--- src/rtl/button_counter_gen.sv ---
// button_counter_gen: two debounced push-buttons step an up/down counter with load, wrap/saturate and status flags.
// Optional AUTO_REPEAT_EN adds a per-button auto-repeat timer while a button stays held.
module button_counter_gen #(
  parameter int WIDTH = 4,
  parameter int MAX_VALUE = 2**WIDTH-1,
  parameter int DEBOUNCE_CYCLES = 4,
  parameter int SATURATE = 0,
  parameter int REPEAT_CYCLES = 8
) (
  input  logic             clk,
  input  logic             reset,
  input  logic             btn_up,
  input  logic             btn_down,
  input  logic             load,
  input  logic [WIDTH-1:0] load_value,
  output logic [WIDTH-1:0] count,
  output logic             at_max,
  output logic             at_min,
  output logic             wrap_pulse
);
  localparam int SW = $clog2(DEBOUNCE_CYCLES+1);
  localparam logic [SW-1:0] STAB_END = SW'(DEBOUNCE_CYCLES-1);
  localparam logic [WIDTH-1:0] MAX = WIDTH'(MAX_VALUE);
  localparam bit SAT = (SATURATE != 0);
  logic [1:0] raw, ev;
  logic [WIDTH-1:0] count_n, lv;
  logic wrap_n;
  assign raw = {btn_down, btn_up};
  for (genvar b = 0; b < 2; b++) begin : g_btn
    logic s1, s2, db, press;
    logic [SW-1:0] stab;
    // Fires on the same edge that db is about to rise, so the count moves with it.
    assign press = s2 & ~db & (stab == STAB_END);
    always_ff @(posedge clk)
      if (reset) {s1, s2, db, stab} <= '0;
      else begin
        s1 <= raw[b];
        s2 <= s1;
        if (s2 == db) stab <= '0;
        else if (stab == STAB_END) begin
          db <= s2;
          stab <= '0;
        end
        else stab <= stab + SW'(1);
      end
`ifdef AUTO_REPEAT_EN
    localparam int RW = $clog2(REPEAT_CYCLES+1);
    localparam logic [RW-1:0] REP_END = RW'(REPEAT_CYCLES-1);
    logic [RW-1:0] rep;
    logic rep_ev;
    assign rep_ev = db & (rep == REP_END);
    always_ff @(posedge clk)
      if (reset || press || !db) rep <= '0;
      else rep <= rep_ev ? '0 : rep + RW'(1);
    assign ev[b] = press | rep_ev;
`else
    assign ev[b] = press;
`endif
  end
  assign lv = (load_value > MAX) ? MAX : load_value;
  always_comb begin
    count_n = count;
    wrap_n = 1'b0;
    if (load) count_n = lv;
    else if (ev == 2'b01) begin
      count_n = (count != MAX) ? count + WIDTH'(1) : (SAT ? count : '0);
      wrap_n = (count == MAX) & ~SAT;
    end
    else if (ev == 2'b10) begin
      count_n = (count != '0) ? count - WIDTH'(1) : (SAT ? count : MAX);
      wrap_n = (count == '0) & ~SAT;
    end
  end
  always_ff @(posedge clk)
    if (reset) begin
      count <= '0;
      wrap_pulse <= 1'b0;
    end
    else begin
      count <= count_n;
      wrap_pulse <= wrap_n;
    end
  assign at_max = (count == MAX);
  assign at_min = (count == '0);
endmodule

--- config.mk ---
export PLATFORM = ihp-sg13g2
export DESIGN_NAME = button_counter_gen
export DESIGN_NICKNAME = d
export VERILOG_FILES = /design/src/rtl/button_counter_gen.sv
export SDC_FILE = /design/constraint.sdc
export NUM_CORES = 1
export LEC_CHECK = 0
export BUFFER_PORTS_ARGS = -buffer_cell sg13g2_buf_4
export CORE_MARGIN = 22
export CORE_UTILIZATION = 40
export CTS_CLUSTER_DIAMETER = 120
export DETAILED_ROUTE_END_ITERATION = 16
export GPL_TIMING_DRIVEN = 0
export HOLD_SLACK_MARGIN = 0.15
export SLEW_MARGIN = 30
export SYNTH_ARGS = -nofsm -noshare
export SYNTH_HDL_FRONTEND = slang
export SYNTH_SLANG_ARGS = --single-unit
--- constraint.sdc ---
create_clock -name clk -period 1.43 [get_ports clk]
set_clock_uncertainty 0.1 [all_clocks]
set_input_delay 0.143 -clock clk [delete_from_list [all_inputs] [get_ports clk]]
set_output_delay 0.143 -clock clk [all_outputs]
set_load 0.01 [all_outputs]
--- ihp-sg13g2_excerpts/config.mk ---
# From ihp-sg13g2/config.mk (excerpt)
# A value set with ?= is a default, which the design's own settings replace.
export DONT_USE_CELLS += \
sg13g2_lgcp_1 \
sg13g2_sighold \
sg13g2_slgcp_1 \
sg13g2_dfrbp_2
export IO_PLACER_V ?= Metal2
export IO_PLACER_H ?= Metal3
export MIN_ROUTING_LAYER    ?= Metal2
export MAX_ROUTING_LAYER    ?= Metal5
--- ihp-sg13g2_excerpts/tech.lef ---
# From ihp-sg13g2/lef/sg13g2_tech.lef (excerpt)
LAYER Metal2
  TYPE ROUTING ;
  DIRECTION VERTICAL ;
  PITCH 0.48 ;
  WIDTH 0.20 ;
END Metal2
LAYER Metal3
  TYPE ROUTING ;
  DIRECTION HORIZONTAL ;
  PITCH 0.42 ;
  WIDTH 0.20 ;
END Metal3
LAYER Metal4
  TYPE ROUTING ;
  DIRECTION VERTICAL ;
  PITCH 0.48 ;
  WIDTH 0.20 ;
END Metal4
LAYER Metal5
  TYPE ROUTING ;
  DIRECTION HORIZONTAL ;
  PITCH 0.42 ;
  WIDTH 0.20 ;
END Metal5
# From ihp-sg13g2/lef/sg13g2_stdcell.lef (excerpt)
SITE CoreSite
  CLASS CORE ;
  SIZE 0.48 BY 3.78 ;
END CoreSite
--- ihp-sg13g2_excerpts/setRC.tcl ---
# From ihp-sg13g2/setRC.tcl (excerpt)
# Resistance in kohm and capacitance in pF, per um of wire. Final timing uses extracted values instead.
set_layer_rc -layer Metal2 -resistance 2.53519E-03 -capacitance 1.69121E-04
set_layer_rc -layer Metal3 -resistance 1.54329E-03 -capacitance 1.82832E-04
set_layer_rc -layer Metal4 -resistance 6.31424E-04 -capacitance 1.66454E-04
set_layer_rc -layer Metal5 -resistance 6.84051E-04 -capacitance 8.57431E-05
set_wire_rc -signal -resistance 2.07259E-03 -capacitance 1.73072E-04
set_wire_rc -clock -resistance 2.48603E-03 -capacitance 1.44812E-04
--- ihp-sg13g2_excerpts/cells.lib ---
/* Excerpt of the cell library that the flow read, with its values unchanged. Cells: for some kinds
   of gate, the type with the most total area after synthesis (run 1). Some cells of the worst setup
   path after synthesis (run 1) are included. Delay tables are given for some arcs of that path, cut
   to the rows and columns near its slews and loads. Where several tables fit an arc's edges, the
   slowest sets its delay; tables that set no delay on this path are left out. Other cells,
   attributes and tables are omitted. */
/* ihp-sg13g2/lib/sg13g2_stdcell_typ_1p20V_25C.lib */
library (sg13g2_stdcell_typ_1p20V_25C) {
  delay_model : table_lookup;
  capacitive_load_unit (1,pf);
  leakage_power_unit : "1pW";
  time_unit : "1ns";
  voltage_unit : "1V";
  nom_temperature : 25;
  nom_voltage : 1.2;
  operating_conditions (sg13g2_stdcell_typ_1p20V_25C) {
    process : 1;
    temperature : 25;
    voltage : 1.2;
  }
  lu_table_template (TIMING_DELAY_7x7ds1) {
    variable_1 : input_net_transition;
    variable_2 : total_output_net_capacitance;
  }
  cell (sg13g2_a22oi_1) {
    area : 10.8486;
    pin (Y) {
      direction : "output";
      function : "!((A1*A2)+(B1*B2))";
      max_capacitance : 0.3;
      timing () {
        related_pin : "B1";
        timing_sense : negative_unate;
        timing_type : combinational;
        when : "(A1 * !A2)";
        cell_rise (TIMING_DELAY_7x7ds1) {
          index_1 ("0.0186, 0.0966");
          index_2 ("0.001, 0.0234");
          values ( \
            "0.0570122, 0.189285", \
            "0.0875936, 0.225227" \
          );
        }
      }
    }
    pin (A1) {
      direction : "input";
      capacitance : 0.00310361;
    }
    pin (A2) {
      direction : "input";
      capacitance : 0.00309569;
    }
    pin (B1) {
      direction : "input";
      capacitance : 0.00303787;
    }
    pin (B2) {
      direction : "input";
      capacitance : 0.00301539;
    }
  }
  cell (sg13g2_buf_4) {
    area : 14.5152;
    cell_leakage_power : 337.354;
    pin (X) {
      direction : "output";
      function : "A";
      max_capacitance : 1.2;
      timing () {
        related_pin : "A";
        timing_sense : positive_unate;
        timing_type : combinational;
        cell_fall (TIMING_DELAY_7x7ds1) {
          index_1 ("0.0186, 0.0966");
          index_2 ("0.001, 0.0936, 0.156");
          values ( \
            "0.0624446, 0.126646, 0.162059", \
            "0.0998451, 0.165055, 0.200625" \
          );
        }
      }
    }
    pin (A) {
      direction : "input";
      capacitance : 0.00370215;
    }
  }
  cell (sg13g2_dfrbpq_1) {
    area : 48.9888;
    cell_leakage_power : 510.516;
    pin (Q) {
      direction : "output";
      function : "IQ";
      max_capacitance : 0.3;
      timing () {
        related_pin : "CLK";
        timing_sense : non_unate;
        timing_type : rising_edge;
        cell_rise (TIMING_DELAY_7x7ds1) {
          index_1 ("0.0186, 0.0966, 0.174");
          index_2 ("0.001, 0.0234");
          values ( \
            "0.156312, 0.221556", \
            "0.193883, 0.259702", \
            "0.219552, 0.28525" \
          );
        }
      }
    }
    pin (CLK) {
      direction : "input";
      capacitance : 0.00276968;
    }
    pin (D) {
      direction : "input";
      capacitance : 0.00141962;
    }
    pin (RESET_B) {
      direction : "input";
      capacitance : 0.00508666;
    }
    ff (IQ,IQN) {
      clear : "RESET_B'";
      clocked_on : "CLK";
      next_state : "D";
    }
  }
  cell (sg13g2_mux2_1) {
    area : 18.144;
    cell_leakage_power : 246.339;
    pin (X) {
      direction : "output";
      function : "(!S*A0)+(S*A1)";
      max_capacitance : 0.3;
      timing () {
        related_pin : "S";
        timing_sense : negative_unate;
        timing_type : combinational;
        when : "(A0 * !A1)";
        cell_fall (TIMING_DELAY_7x7ds1) {
          index_1 ("0.0186, 0.0966");
          index_2 ("0.001, 0.0234, 0.039");
          values ( \
            "0.138607, 0.204684, 0.240811", \
            "0.171992, 0.237997, 0.274246" \
          );
        }
      }
    }
    pin (A0) {
      direction : "input";
      capacitance : 0.00278055;
    }
    pin (A1) {
      direction : "input";
      capacitance : 0.00288461;
    }
    pin (S) {
      direction : "input";
      capacitance : 0.00505031;
    }
  }
  cell (sg13g2_nand2b_1) {
    area : 9.072;
    cell_leakage_power : 128.618;
    pin (Y) {
      direction : "output";
      function : "!(!A_N*B)";
      max_capacitance : 0.3;
    }
    pin (A_N) {
      direction : "input";
      capacitance : 0.00224218;
    }
    pin (B) {
      direction : "input";
      capacitance : 0.00302537;
    }
  }
  cell (sg13g2_nand3b_1) {
    area : 12.7008;
    pin (Y) {
      direction : "output";
      function : "!(!A_N*B*C)";
      max_capacitance : 0.3;
      timing () {
        related_pin : "C";
        timing_sense : negative_unate;
        timing_type : combinational;
        cell_fall (TIMING_DELAY_7x7ds1) {
          index_1 ("0.0186, 0.0966, 0.174");
          index_2 ("0.001, 0.0234, 0.039");
          values ( \
            "0.0602347, 0.196311, 0.289526", \
            "0.0852217, 0.226951, 0.320666", \
            "0.10193, 0.253028, 0.347963" \
          );
        }
      }
    }
    pin (A_N) {
      direction : "input";
      capacitance : 0.00222256;
    }
    pin (B) {
      direction : "input";
      capacitance : 0.00297309;
    }
    pin (C) {
      direction : "input";
      capacitance : 0.00298984;
    }
  }
  cell (sg13g2_nor2b_1) {
    area : 9.072;
    cell_leakage_power : 130.258;
    pin (Y) {
      direction : "output";
      function : "!(A+!B_N)";
      max_capacitance : 0.3;
    }
    pin (A) {
      direction : "input";
      capacitance : 0.00292348;
    }
    pin (B_N) {
      direction : "input";
      capacitance : 0.00226593;
    }
  }
  cell (sg13g2_or2_1) {
    area : 9.072;
    pin (X) {
      direction : "output";
      function : "(A+B)";
      max_capacitance : 0.3;
      timing () {
        related_pin : "A";
        timing_sense : positive_unate;
        timing_type : combinational;
        cell_fall (TIMING_DELAY_7x7ds1) {
          index_1 ("0.0966, 0.174");
          index_2 ("0.001, 0.0234");
          values ( \
            "0.122088, 0.187558", \
            "0.142595, 0.209748" \
          );
        }
      }
    }
    pin (A) {
      direction : "input";
      capacitance : 0.00246875;
    }
    pin (B) {
      direction : "input";
      capacitance : 0.00229712;
    }
  }
}
# Yosys cells after proc, flatten, opt, wreduce, memory -nomap -nowiden
# Cells that the tools add are included.
[totals]
ff_bits = 17
[op_classes]
add_sub_neg = 4
n_eq_ne = 8
mux = 7
n_bitwise = 8
reduce_logical = 8
[ops]
columns = ["op", "count"]
rows = [
  ["$mux 4", 5],
  ["$add 3x1->3 const B", 2],
  ["$eq 3x2->1 const B", 2],
  ["$reduce_or 3->1", 2],
  ["$add 4x1->4 const B", 1],
  ["$and 1x1->1", 4],
  ["$eq 4x4->1 const B", 1],
  ["$logic_not 4->1", 1],
  ["$ne 4x4->1 const B", 1],
  ["$not 1->1", 4],
  ["$reduce_and 2->1", 2],
  ["$reduce_bool 4->1", 1],
  ["$sub 4x1->4 const B", 1],
  ["$reduce_bool 3->1", 1],
  ["$eq 1x1->1", 2],
  ["$eq 2x1->1 const B", 1],
  ["$eq 2x2->1 const B", 1],
  ["$mux 1", 2],
  ["$reduce_or 2->1", 1],
]

# Depth between registers and ports, before layout
# Gate-level depths: netlist (run 1).
[depth]
ltp_word = 7
depth_mapped = 6

# Worst setup path after synthesis (run 1)
# Ideal clock, no wire load.
[synth_path]
path_type = "flip-flop to flip-flop"
startpoint = "reg g_btn[1].stab[0]"
endpoint = "reg count[3]"
setup_ns = 0.119
t_arrival_ns = 0.919
required_time_ns = 1.211
setup_slack_ns = 0.292
path_stages_with_launch = 7
period_less_slack_ns = 1.138
cell_sequence = "dfrbpq_1 > nand3b_1 > or2_1 > buf_4 > a22oi_1 > mux2_1 > a21o_1"
[synth_via]
elab_chain_len = 5
elab_cells_between_ends = 7
[synth_rtl]
columns = ["item", "line_no", "source"]
rows = [
  ["start, declared", "31", "logic [SW-1:0] stab;"],
  ["start signal, assigned", "44", "else stab <= stab + SW'(1);"],
  ["$eq 3x2->1 (*)", "33", "assign press = s2 & ~db & (stab == STAB_END);"],
  ["$and 1x1->1 (*)", "33", ""],
  ["$eq 2x1->1", "65", "else if (ev == 2'b01) begin"],
  ["$mux 4", "65", ""],
  ["$mux 4", "64", "if (load) count_n = lv;"],
  ["end signal, assigned", "80", "count <= count_n;"],
  ["end, declared", "16", "output logic [WIDTH-1:0] count,"],
]
# Every way passes the cells marked *; elsewhere a longest branch is shown, timed or not.
# A chain may end at the register's enable or synchronous reset.

# Worst setup path in the final report (run 1)
[layout_path]
startpoint = "in reset"
endpoint = "reg g_btn[1].stab[2]"
[layout_via]
elab_chain_len = 1
[layout_rtl]
columns = ["item", "line_no", "source"]
rows = [
  ["start, declared", "11", "input logic reset,"],
  ["$reduce_or 3->1 (no source line)", "-", ""],
]
# Every way passes these cells.

# The excerpt's cells in the synthesized netlist (run 1)
[synth_cell_usage]
columns = ["cell", "count", "area_um2"]
rows = [
  ["dfrbpq_1", 17, 832.8],
  ["nor2b_1", 12, 108.9],
  ["mux2_1", 3, 54.4],
  ["nand2b_1", 5, 45.4],
  ["buf_4", 3, 43.5],
  ["a22oi_1", 4, 43.4],
  ["nand3b_1", 3, 38.1],
  ["or2_1", 2, 18.1],
  ["types not in the excerpt (18)", 44, 435.5],
  ["all cells", 93, 1620.1],
]

# Slew, load and delay along the worst setup path after synthesis (run 1)
# Ideal clock, no wire load.
[synth_launch]
path_type = "flip-flop to flip-flop"
launch_clk_at_ns = 0.0000
[synth_arcs]
columns = ["cell", "pins", "edge_in_out", "input_slew_ns", "output_load_pF", "cell_delay_ns"]
rows = [
  ["dfrbpq_1", "CLK -> Q", "rise -> rise", 0.0000, 0.0148, 0.1876],
  ["nand3b_1", "C -> Y", "rise -> fall", 0.0703, 0.0135, 0.1546],
  ["or2_1", "A -> X", "fall -> fall", 0.1378, 0.0036, 0.1406],
  ["buf_4", "A -> X", "fall -> fall", 0.0314, 0.0193, 0.0813],
  ["a22oi_1", "B1 -> Y", "fall -> rise", 0.0301, 0.0051, 0.0859],
  ["mux2_1", "S -> X", "rise -> fall", 0.0840, 0.0026, 0.1712],
  ["a21o_1", "B1 -> X", "fall -> fall", 0.0343, 0.0014, 0.0979],
]
[synth_path_end]
t_arrival_ns = 0.9190
required_time_ns = 1.2111
setup_slack_ns = 0.2921

==> summary.txt, run 1 <==
GRT
  • Maximum number of pins on one net before global-route repair: 9
  • GR Overflow Total: 0
  • Number of global-route vias before repair: 808
  • Wire length of the first global-routing pass: 4600 um
  • Combined global-route utilization of all metal layers: 3.72%
  • Number of antenna violations at the first check in global routing: 0

Drt
  • Final wirelength: 2750 um
  • Highest routing layer actually used: Metal4
  • DRT Pass-1 Iters: 4
  • Overall via count from detail_route: about 760
  • DRC: 0
  • Detail Route Metal3 WL: 1220 um
  • Starting DRC count in detailed routing: 50
  • Post-DR wirelength/cell: 19.5 um
  • Routed length on Metal2: 1460 um
  • Metal4 routed WL: 68 um
  • Detail Route Antenna Nets: 0
  • Average via count per standard cell: 5.36

Pwr
  • Power spent charging and discharging nets: 0.148 mW
  • Max IR drop VDD: 2.63 mV
  • Power density cells: 432 mW/mm^2
  • Logic gate share of total power: 8.3%
  • Seq pwr share: 71.7%
  • Cell-internal power: a little under 0.8 mW
  • Static leakage: between 100 and 150 nW
  • Net switching share of the total power: 16.0%
  • Clk network pwr share: about 20%
  • Total power: 0.924 mW

Synthesis
  • #FFs+latches synth: 17
  • Synth cell types: 26
  • Share of the yosys chip area belonging to registers: 51.4%
  • Mean instance size in the synthesized netlist: ~17 sq um
  • Post-Syn Area: 0.00162 sq mm
  • Number of warnings reported in the yosys synthesis log: 1
  • Post-synthesis instance total: 93

Timing
  • Final setup fails: 0
  • Final count of pins violating max slew: 0
  • Count of final hold-check violations: 0
  • Headroom to the max-slew limit: approximately nine tenths
  • Final cycle utilization of the critical path: between 90% and 100%
  • Worst-Margin Slew: approximately 230 ps
  • Worst hold slack after final layout: 167 ps
  • Peak Freq: 771 MHz
  • Summed negative setup slack over all endpoints: 0 ps
  • Number of max-fanout violations in the final report: 0
  • Final period demand of the worst path: 1300 ps
  • Unrepaired setup endpoints after global routing: no

Critical path
  • Capturing point of the worst reg2reg path: count[3]
  • Origin of the critical flop-to-flop path: g_btn[0].stab[0]
  • Internal reg-to-reg setup slack: 160 ps
  • Number of buffer and inverter stages on the critical path: 5
  • Highest-delay cell along the critical path: sg13g2_dlygate4sd3_1
  • Critical path endpoint category: flop
  • Worst Path Arrival: 1270 ps
  • Sort of element at the start of the critical path: input pin
  • WP data required: about 1400 ps
  • Cell family with most CP delay: buffers and inverters
  • Highest net fanout along the worst path: 8
  • Delay of the slowest cell on the worst path: roughly 360 ps
  • Ordered cell list for the critical path: dlygate4sd3_1 -> buf_2 -> buf_1 -> buf_1 -> buf_1 -> a21oi_1 -> and3_1
  • Depth of the worst register-to-register path: 6
  • Crit path kind: in2reg
  • Library cell appearing most often on the critical path: sg13g2_buf_1

Finish
  • Fin util: 55.8%
  • Net count, final: approximately 150
  • Area growth, synth to finish: 32.0%
  • Number of antenna diodes: 0
  • Commonest non-fill, non-tap cells in the layout: sg13g2_dfrbpq_1, sg13g2_tiehi, sg13g2_buf_4
  • Share of final-layout standard cells stronger than drive strength 1: between 10% and 20%
  • Fill cell instance count of the final layout: around 220
  • Count of placed standard cells in the final layout, fillers left out: 141

Run
  • Count of maximum capacitance violations: 0

Placement
  • Placed wire-length estimate: 2100 um
  • Cell count after placement: 125
  • RePlAce Congestion: 0.473
  • Port Buf Inserts: 13

Min path
  • Hold Path Sink: g_btn[0].s2
  • Launch instance of the worst min-delay path: g_btn[0].s1
  • Kind of path behind the tightest hold check: reg2reg
  • Count of cells along the worst hold path: 1

Clock network
  • Clock transition at the registers of the reported paths: 60 ps
  • Clock tree buffer depth: 2
  • Deepest level of the CTS H-tree: 2
  • Number of sinks on the clock net: 17
  • Clock root buffer: sg13g2_buf_2
  • Buffer count from post-CTS setup fixing: 0
  • Number of buffers inserted during clock tree synthesis: 5
  • Clock tree from TritonCTS: built
  • Clock latency of the later-clocked register in the worst-skew pair: 190 ps

Floorplan
  • TAP cells: 0
  • Die height: 108 um
  • Total Die Area: 0.0116 sq mm
  • Starting density of the core: 42.3%
  • Number of rows created at floorplan: 16
  • Total I/O pin count: 16
  • Die Width: between 100 and 150 um
  • Area of the placeable core: approximately 0.0038 sq mm

Run status
  • Outcome: finished, final reports clean
==> power by group through the flow <==
| stage | Clock (mW) | Combinational, mW | Sequential (mW) |
|---|---|---|---|
| 2_1_floorplan | 0 | 0.0331 | 0.671 |
| 3_3_place_gp | 0 | 0.0594 | 0.672 |
| 3_5_place_dp | 0 | 0.0627 | 0.672 |
| 4_1_cts | 0.198 | 0.0764 | 0.661 |
| 5_1_grt | 0.225 | 0.0842 | 0.660 |
| 6_report | 0.185 | 0.0764 | 0.662 |
==> stage by stage <==
step	setup WS, ps	area [sq um]
after global routing	44.0	2140
final	133	2140
after CTS	138	2140
after floorplan	292	1740
after global placement	189	1930
after detailed placement	148	1950
==> metal layers <==
layer,vias to the layer above,GRT usage [%]
Metal1,410,-
Metal2,330,9.62
Metal3,16,5.76
Metal4,0,0
Metal5,-,0
==> repair_timing <==
item	4_1_cts	5_1_grt
gates resized for setup	0	0
hold buffers	8	0
hold endpoints to repair	6	0
==> worst max path at each step <==
stage | slack, ps | endpoint | cells past startpoint | startpoint
after CTS | 140 | g_btn[1].stab[0] | 7 | reset
after detailed placement | 150 | count[3] | 6 | g_btn[0].stab[0]
after global placement | 190 | count[3] | 6 | g_btn[0].stab[0]
final | 130 | g_btn[1].stab[2] | 7 | reset
after floorplan | 290 | count[3] | 6 | g_btn[1].stab[0]
after global routing | 40 | g_btn[1].stab[0] | 7 | reset
==> synth_stat cells <==
| library cell | count | area (sq um) |
|---|---|---|
| sg13g2_tiehi | 1 | 7.26 |
| sg13g2_buf_4 | 3 | 43.5 |
| sg13g2_mux2_1 | 3 | 54.4 |
| sg13g2_and2_1 | 2 | 18.1 |
| sg13g2_a21o_1 | 2 | 25.4 |
| sg13g2_nand2_1 | 5 | 36.3 |
| sg13g2_xnor2_1 | 1 | 14.5 |
| sg13g2_nor4_1 | 3 | 32.7 |
| sg13g2_a21oi_1 | 2 | 18.1 |
| sg13g2_nor2_1 | 1 | 7.26 |
| sg13g2_nand3b_1 | 3 | 38.1 |
| sg13g2_and3_1 | 2 | 25.4 |
| sg13g2_a22oi_1 | 4 | 43.4 |
| sg13g2_buf_1 | 1 | 7.26 |
| sg13g2_xor2_1 | 2 | 29.0 |
| sg13g2_mux2_2 | 1 | 20.0 |
| sg13g2_buf_2 | 1 | 9.07 |
| sg13g2_nand3_1 | 3 | 27.2 |
| sg13g2_nor2b_1 | 12 | 109 |
| sg13g2_or4_1 | 2 | 29.0 |
| sg13g2_nand2b_1 | 5 | 45.4 |
| sg13g2_dfrbpq_1 | 17 | 833 |
| sg13g2_inv_1 | 4 | 21.8 |
| sg13g2_or2_1 | 2 | 18.1 |
| sg13g2_or4_2 | 1 | 16.3 |
| sg13g2_nor3_1 | 10 | 90.7 |
==> sequential cells by signal (all words and copies together) (netlist names) <==
signal / cells
g_btn.stab: 6
count: 4
g_btn.db: 2
g_btn.s1: 2
g_btn.s2: 2
wrap_pulse: 1
==> final cells by class <==
class	instances	area [sq um]	area share (%)
Sequential cell	17	833	38.9
Clock inverter	3	16.3	0.763
Timing Repair Buffer	24	341	15.9
Buffer	5	59.9	2.80
Tie cell	17	123	5.77
Multi-Input combinational cell	66	699	32.7
Inverter	4	21.8	1.02
Clock buffer	5	45.4	2.12
==> cell families (layout without fill, tap and decap cells) <==
group	after synthesis	in the layout	share of synthesized area, %
muxes	4	4	4.59
xor gates and xnor gates	3	3	2.69
buffers and inverters	9	41	5.04
AOI/OAI and AO/OA	8	8	5.37
and+or+nand+nor	51	51	30.5
DFF	17	17	51.4
other	1	17	0.448
Power figures use the tool's default switching activity.
==> run 2: changes to the inputs <==
GPL_TIMING_DRIVEN = unset   (was 0)
SLEW_MARGIN = unset   (was 30)
==> run 2 against run 1 <==
  * Register-to-register slack hardly changed
  * Setup slack gained 37 ps
  * Die area unchanged
  * Hold slack got worse by 3.9 ps
  * Clock power hardly changed
  * Sequential power hardly changed
  * Critical path depth down 2
  * Fmax up 2.9%
  * Largest power group unchanged
  * Highest routed layer unchanged
==> summary.txt, run 2 (same netlist as run 1, synthesis figures left out) <==
Clock network
  • Buffer count from post-CTS setup fixing: 0
  • Number of sinks on the clock net: 17
  • Clock tree from TritonCTS: built
  • Deepest level of the CTS H-tree: 2
  • Clock root buffer: sg13g2_buf_2
  • Clock tree buffer depth: 2
  • Clock latency of the later-clocked register in the worst-skew pair: 190 ps
  • Clock transition at the registers of the reported paths: 60 ps
  • Number of buffers inserted during clock tree synthesis: 5

Drt
  • Overall via count from detail_route: approximately 740
  • Starting DRC count in detailed routing: 43
  • Routed length on Metal2: 1410 um
  • DRT Pass-1 Iters: 4
  • Post-DR wirelength/cell: 19.1 um
  • Average via count per standard cell: 5.31
  • Final wirelength: 2660 um
  • Detail Route Antenna Nets: 0
  • Detail Route Metal3 WL: 1180 um
  • DRC: 0
  • Metal4 routed WL: between 70 and 80 um
  • Highest routing layer actually used: Metal4

Finish
  • Share of final-layout standard cells stronger than drive strength 1: 15.8%
  • Net count, final: 147
  • Commonest non-fill, non-tap cells in the layout: sg13g2_dfrbpq_1, sg13g2_tiehi, sg13g2_buf_4
  • Fill cell instance count of the final layout: 201
  • Fin util: between 50% and 60%
  • Flip-flop count of the largest register, all copies and words added: 6
  • Area growth, synth to finish: 30.6%
  • Number of antenna diodes: 0
  • Register with the most flip-flops: g_btn.stab
  • Largest registers ranked by flip-flop count: g_btn.stab x6, count x4

Timing
  • Worst-Margin Slew: 243 ps
  • Unrepaired setup endpoints after global routing: no
  • Final period demand of the worst path: 1260 ps
  • Final count of pins violating max slew: 0
  • Final setup fails: 0
  • Headroom to the max-slew limit: 90.3%
  • Count of final hold-check violations: 0
  • Final cycle utilization of the critical path: 88.1%
  • Number of max-fanout violations in the final report: 0
  • Peak Freq: 793 MHz
  • Worst hold slack after final layout: roughly 160 ps
  • Summed negative setup slack over all endpoints: 0 ps

Critical path
  • WP data required: approximately 1400 ps
  • Worst Path Arrival: about 1200 ps
  • Critical path endpoint category: flop
  • Origin of the critical flop-to-flop path: g_btn[0].stab[0]
  • Sort of element at the start of the critical path: flop
  • Highest net fanout along the worst path: 7
  • Depth of the worst register-to-register path: 5
  • Crit path kind: reg2reg
  • Capturing point of the worst reg2reg path: count[1]
  • Worst Setup SP: g_btn[0].stab[0]
  • Internal reg-to-reg setup slack: 170 ps

Pwr
  • Max IR drop VDD: 3.23 mV
  • Static leakage: 122 nW
  • Power density cells: 438 mW/mm^2

Min path
  • Kind of path behind the tightest hold check: reg2reg
  • Count of cells along the worst hold path: 1
  • Launch instance of the worst min-delay path: g_btn[0].s1
  • Hold Path Sink: g_btn[0].s2

GRT
  • GR Overflow Total: 0
  • Number of antenna violations at the first check in global routing: 0
  • Number of global-route vias before repair: 733
  • Maximum number of pins on one net before global-route repair: 9
  • Wire length of the first global-routing pass: 4310 um
  • Combined global-route utilization of all metal layers: 3.54%

Floorplan
  • Die Width: 108 um
  • Total I/O pin count: 16
  • Die height: 108 um
  • Number of rows created at floorplan: 16
  • Total Die Area: 0.0116 sq mm
  • TAP cells: 0
  • Starting density of the core: 42.3%
  • Area of the placeable core: 0.00383 sq mm

Placement
  • Placed wire-length estimate: 2020 um
  • RePlAce Congestion: between 0.4 and 0.5
  • Port Buf Inserts: 15

Run status
  • Outcome: finished, final reports clean

Run
  • Count of maximum capacitance violations: 0
## run 2: changes by cell type in the layout (fill, tap and decap cells not counted)
| cell | previous run | this run |
|---|---|---|
| sg13g2_buf_4 | 16 | 15 |
| sg13g2_buf_2 | 6 | 5 |
## run 2: final cells by class
class	instances	area (sq um)	area share (%)
Clock buffer	5	45.4	2.14
Clock inverter	3	16.3	0.772
Inverter	4	21.8	1.03
Multi-Input combinational cell	66	699	33.0
Sequential cell	17	833	39.4
Tie cell	17	123	5.83
Timing Repair Buffer	27	377	17.8
## run 2: how the worst max path moves through the flow
stage / end
3_3_place_gp: count[3]
4_1_cts: count[1]
3_5_place_dp: count[3]
6_report: count[1]
2_1_floorplan: count[3]
5_1_grt: count[1]
## run 2: stage by stage
step	cell area, sq um	std cells	power [mW]	setup WS (ps)
after floorplan	1740	109	0.704	292
after global placement	1920	123	0.735	222
after detailed placement	1920	123	0.736	202
after CTS	2120	139	0.935	178
after global routing	2120	139	0.967	89.7
final	2120	139	0.926	169
## run 2: power breakdown
part           switching [mW]  internal (mW)
sequential            0.00890          0.653
clock                   0.111         0.0758
combinational          0.0300         0.0467
## run 2: layer usage
metal / global-route usage, % / vias to the layer above
Metal5: 0 / -
Metal2: 9.31 / 313
Metal4: 0 / 0
Metal3: 5.37 / 20
Metal1: - / 405
## run 2: critical path, stage by stage (launching register included)
cell and delay, ps:
sg13g2_dfrbpq_1 220, sg13g2_nand3b_1 210, sg13g2_or2_1 220, sg13g2_a22oi_1 110
sg13g2_mux2_1 180, sg13g2_a21o_1 110
## run 2: timing repair
action | 4_1_cts | 5_1_grt
gates resized for setup | 0 | 0
hold buffers | 8 | 0
endpoints found under the hold margin | 11 | 0
==> run 3: changes to the inputs <==
REMOVE_ABC_BUFFERS = 1   (was unset)
==> run 3 against run 2 <==
  * Clock power rose by 4%
  * Register-to-register slack barely moved
  * Combinational power rose by 2.7%
  * Cell area rose by 1.2%
  * Sequential share of layout area fell by 0.47 points
  * Non-clock buffer count rose by 1
  * Setup slack improved by 13 ps
  * First-iteration DRC count rose by 21%
  * Hold slack improved by 1.5 ps
  * Highest routed layer unchanged
==> summary.txt, run 3 (same netlist as run 1, synthesis figures left out) <==
Clock network
  • Clock tree buffer depth: 2
  • Deepest level of the CTS H-tree: 2
  • Post-CTS resize count: 0
  • Clock transition at the registers of the reported paths: 70 ps
  • Number of sinks on the clock net: 17
  • Clock latency of the later-clocked register in the worst-skew pair: about 200 ps
  • Clock tree from TritonCTS: built
  • Clock root buffer: sg13g2_buf_2
  • Number of buffers inserted during clock tree synthesis: 5

Timing
  • Number of max-fanout violations in the final report: 0
  • Headroom to the max-slew limit: 90.1%
  • Final period demand of the worst path: 1250 ps
  • Count of final hold-check violations: 0
  • Worst-Margin Slew: 248 ps
  • Summed negative setup slack over all endpoints: 0 ps
  • Final cycle utilization of the critical path: 87.2%
  • Final count of pins violating max slew: 0
  • Unrepaired setup endpoints after global routing: no
  • Worst hold slack after final layout: 165 ps
  • Peak Freq: 802 MHz
  • Final setup fails: 0

Placement
  • RePlAce Congestion: 0.519
  • Cell count after placement: around 120
  • Port Buf Inserts: 15
  • Placed wire-length estimate: 2060 um

Run status
  • Outcome: finished, final reports clean

Finish
  • Fin util: a little under three fifths
  • Number of antenna diodes: 0
  • Commonest non-fill, non-tap cells in the layout: sg13g2_dfrbpq_1, sg13g2_tiehi, sg13g2_buf_4
  • Area growth, synth to finish: 32.1%
  • Largest registers ranked by flip-flop count: g_btn.stab x6, count x4
  • Share of final-layout standard cells stronger than drive strength 1: 15.7%
  • Flip-flop count of the largest register, all copies and words added: 6
  • Net count, final: approximately 150
  • Count of placed standard cells in the final layout, fillers left out: 140
  • Register with the most flip-flops: g_btn.stab

Critical path
  • Highest net fanout along the worst path: 7
  • Capturing point of the worst reg2reg path: count[1]
  • Cell family with most CP delay: simple AND/OR/NAND/NOR gates
  • WP data required: 1420 ps
  • Cell depth of the worst setup path: 5
  • Delay of the slowest cell on the worst path: 230 ps
  • Internal reg-to-reg setup slack: 180 ps
  • Critical path endpoint category: flop
  • Origin of the critical flop-to-flop path: g_btn[0].stab[0]
  • Number of buffer and inverter stages on the critical path: 0
  • Highest-delay cell along the critical path: sg13g2_dfrbpq_1
  • Sort of element at the start of the critical path: flop
  • Ordered cell list for the critical path: nand3b_1 -> or2_1 -> a22oi_1 -> mux2_1 -> a21o_1
  • Worst Path Arrival: 1230 ps
  • Crit path kind: reg2reg
  • Depth of the worst register-to-register path: 5

Floorplan
  • Area of the placeable core: 0.00383 sq mm
  • Total I/O pin count: 16
  • Number of rows created at floorplan: 16
  • Die Width: 108 um
  • TAP cells: 0
  • Starting density of the core: 42.3%
  • Total Die Area: 0.0116 sq mm
  • Die height: 108 um

Min path
  • Kind of path behind the tightest hold check: reg2reg
  • Launch instance of the worst min-delay path: g_btn[1].s1
  • Hold Path Sink: g_btn[1].s2
  • Count of cells along the worst hold path: 1

GRT
  • Combined global-route utilization of all metal layers: 3.62%
  • Wire length of the first global-routing pass: 4340 um
  • Number of global-route vias before repair: about 760
  • Maximum number of pins on one net before global-route repair: 9
  • GR Overflow Total: 0
  • Number of antenna violations at the first check in global routing: 0

Drt
  • Overall via count from detail_route: 738
  • Post-DR wirelength/cell: 19.1 um
  • DRT Pass-1 Iters: 4
  • Routed length on Metal2: 1380 um
  • DRC: 0
  • Metal4 routed WL: 26 um
  • Detail Route Antenna Nets: 0
  • Average via count per standard cell: 5.27
  • Final wirelength: 2670 um
  • Starting DRC count in detailed routing: 52
  • Detail Route Metal3 WL: 1270 um

Pwr
  • Total power: 0.936 mW
  • Static leakage: around 120 nW
  • Max IR drop VDD: 2.43 mV
  • Power density cells: 437 mW/mm^2

Run
  • Count of maximum capacitance violations: 0
==> run 3: cell count changes in the layout (fill, tap and decap cells not counted) <==
cell / before / now
sg13g2_dlygate4sd3_1: 8 / 10
sg13g2_buf_1: 4 / 3
==> run 3: worst reg2reg max path, stage by stage, from the launching register on <==
cell	delay [ps]
sg13g2_dfrbpq_1	230
sg13g2_nand3b_1	180
sg13g2_or2_1	210
sg13g2_a22oi_1	130
sg13g2_mux2_1	180
sg13g2_a21o_1	100
==> run 3: routing by layer <==
layer | global-route usage [%] | vias up | share of wire [%]
Metal5 | 0 | - | 0
Metal1 | - | 408 | -
Metal3 | 6.12 | 8 | 47
Metal2 | 8.66 | 322 | 52
Metal4 | 0 | 0 | 0.97
==> run 3: power by group <==
part	internal, mW	switching [mW]
sequential	0.653	0.00903
combinational	0.0493	0.0297
clock	0.0758	0.119
total	0.778	0.158
==> run 3: final cells by class <==
class	instances	area (sq um)
clock buffers	5	45.4
multi-input cells	66	699
flip-flops and latches	17	833
fillers	221	1690
repair buffers	28	403
clock inverters	3	16.3
tie cells	17	123
inverters	4	21.8
==> run 3: how the worst max path moves through the flow <==
stage | slack [ps] | from | to
after floorplan | 310 | g_btn[1].stab[0] | count[3]
after global placement | 210 | count[0] | count[3]
after detailed placement | 200 | g_btn[1].stab[0] | count[3]
after CTS | 190 | g_btn[0].stab[0] | count[3]
after global routing | 120 | g_btn[0].stab[0] | count[1]
final | 180 | g_btn[0].stab[0] | count[1]
==> run 3: metrics by stage <==
step                      worst slack (ps)  area [sq um]
after floorplan                        306          1680
after global placement                 213          1920
after detailed placement               197          1920
after CTS                              187          2140
after global routing                   117          2140
final                                  183          2140
==> run 3: timing repair <==
item	4_1_cts	5_1_grt
hold buffers	10	0
hold endpoints to repair	8	0
setup buffers	0	0
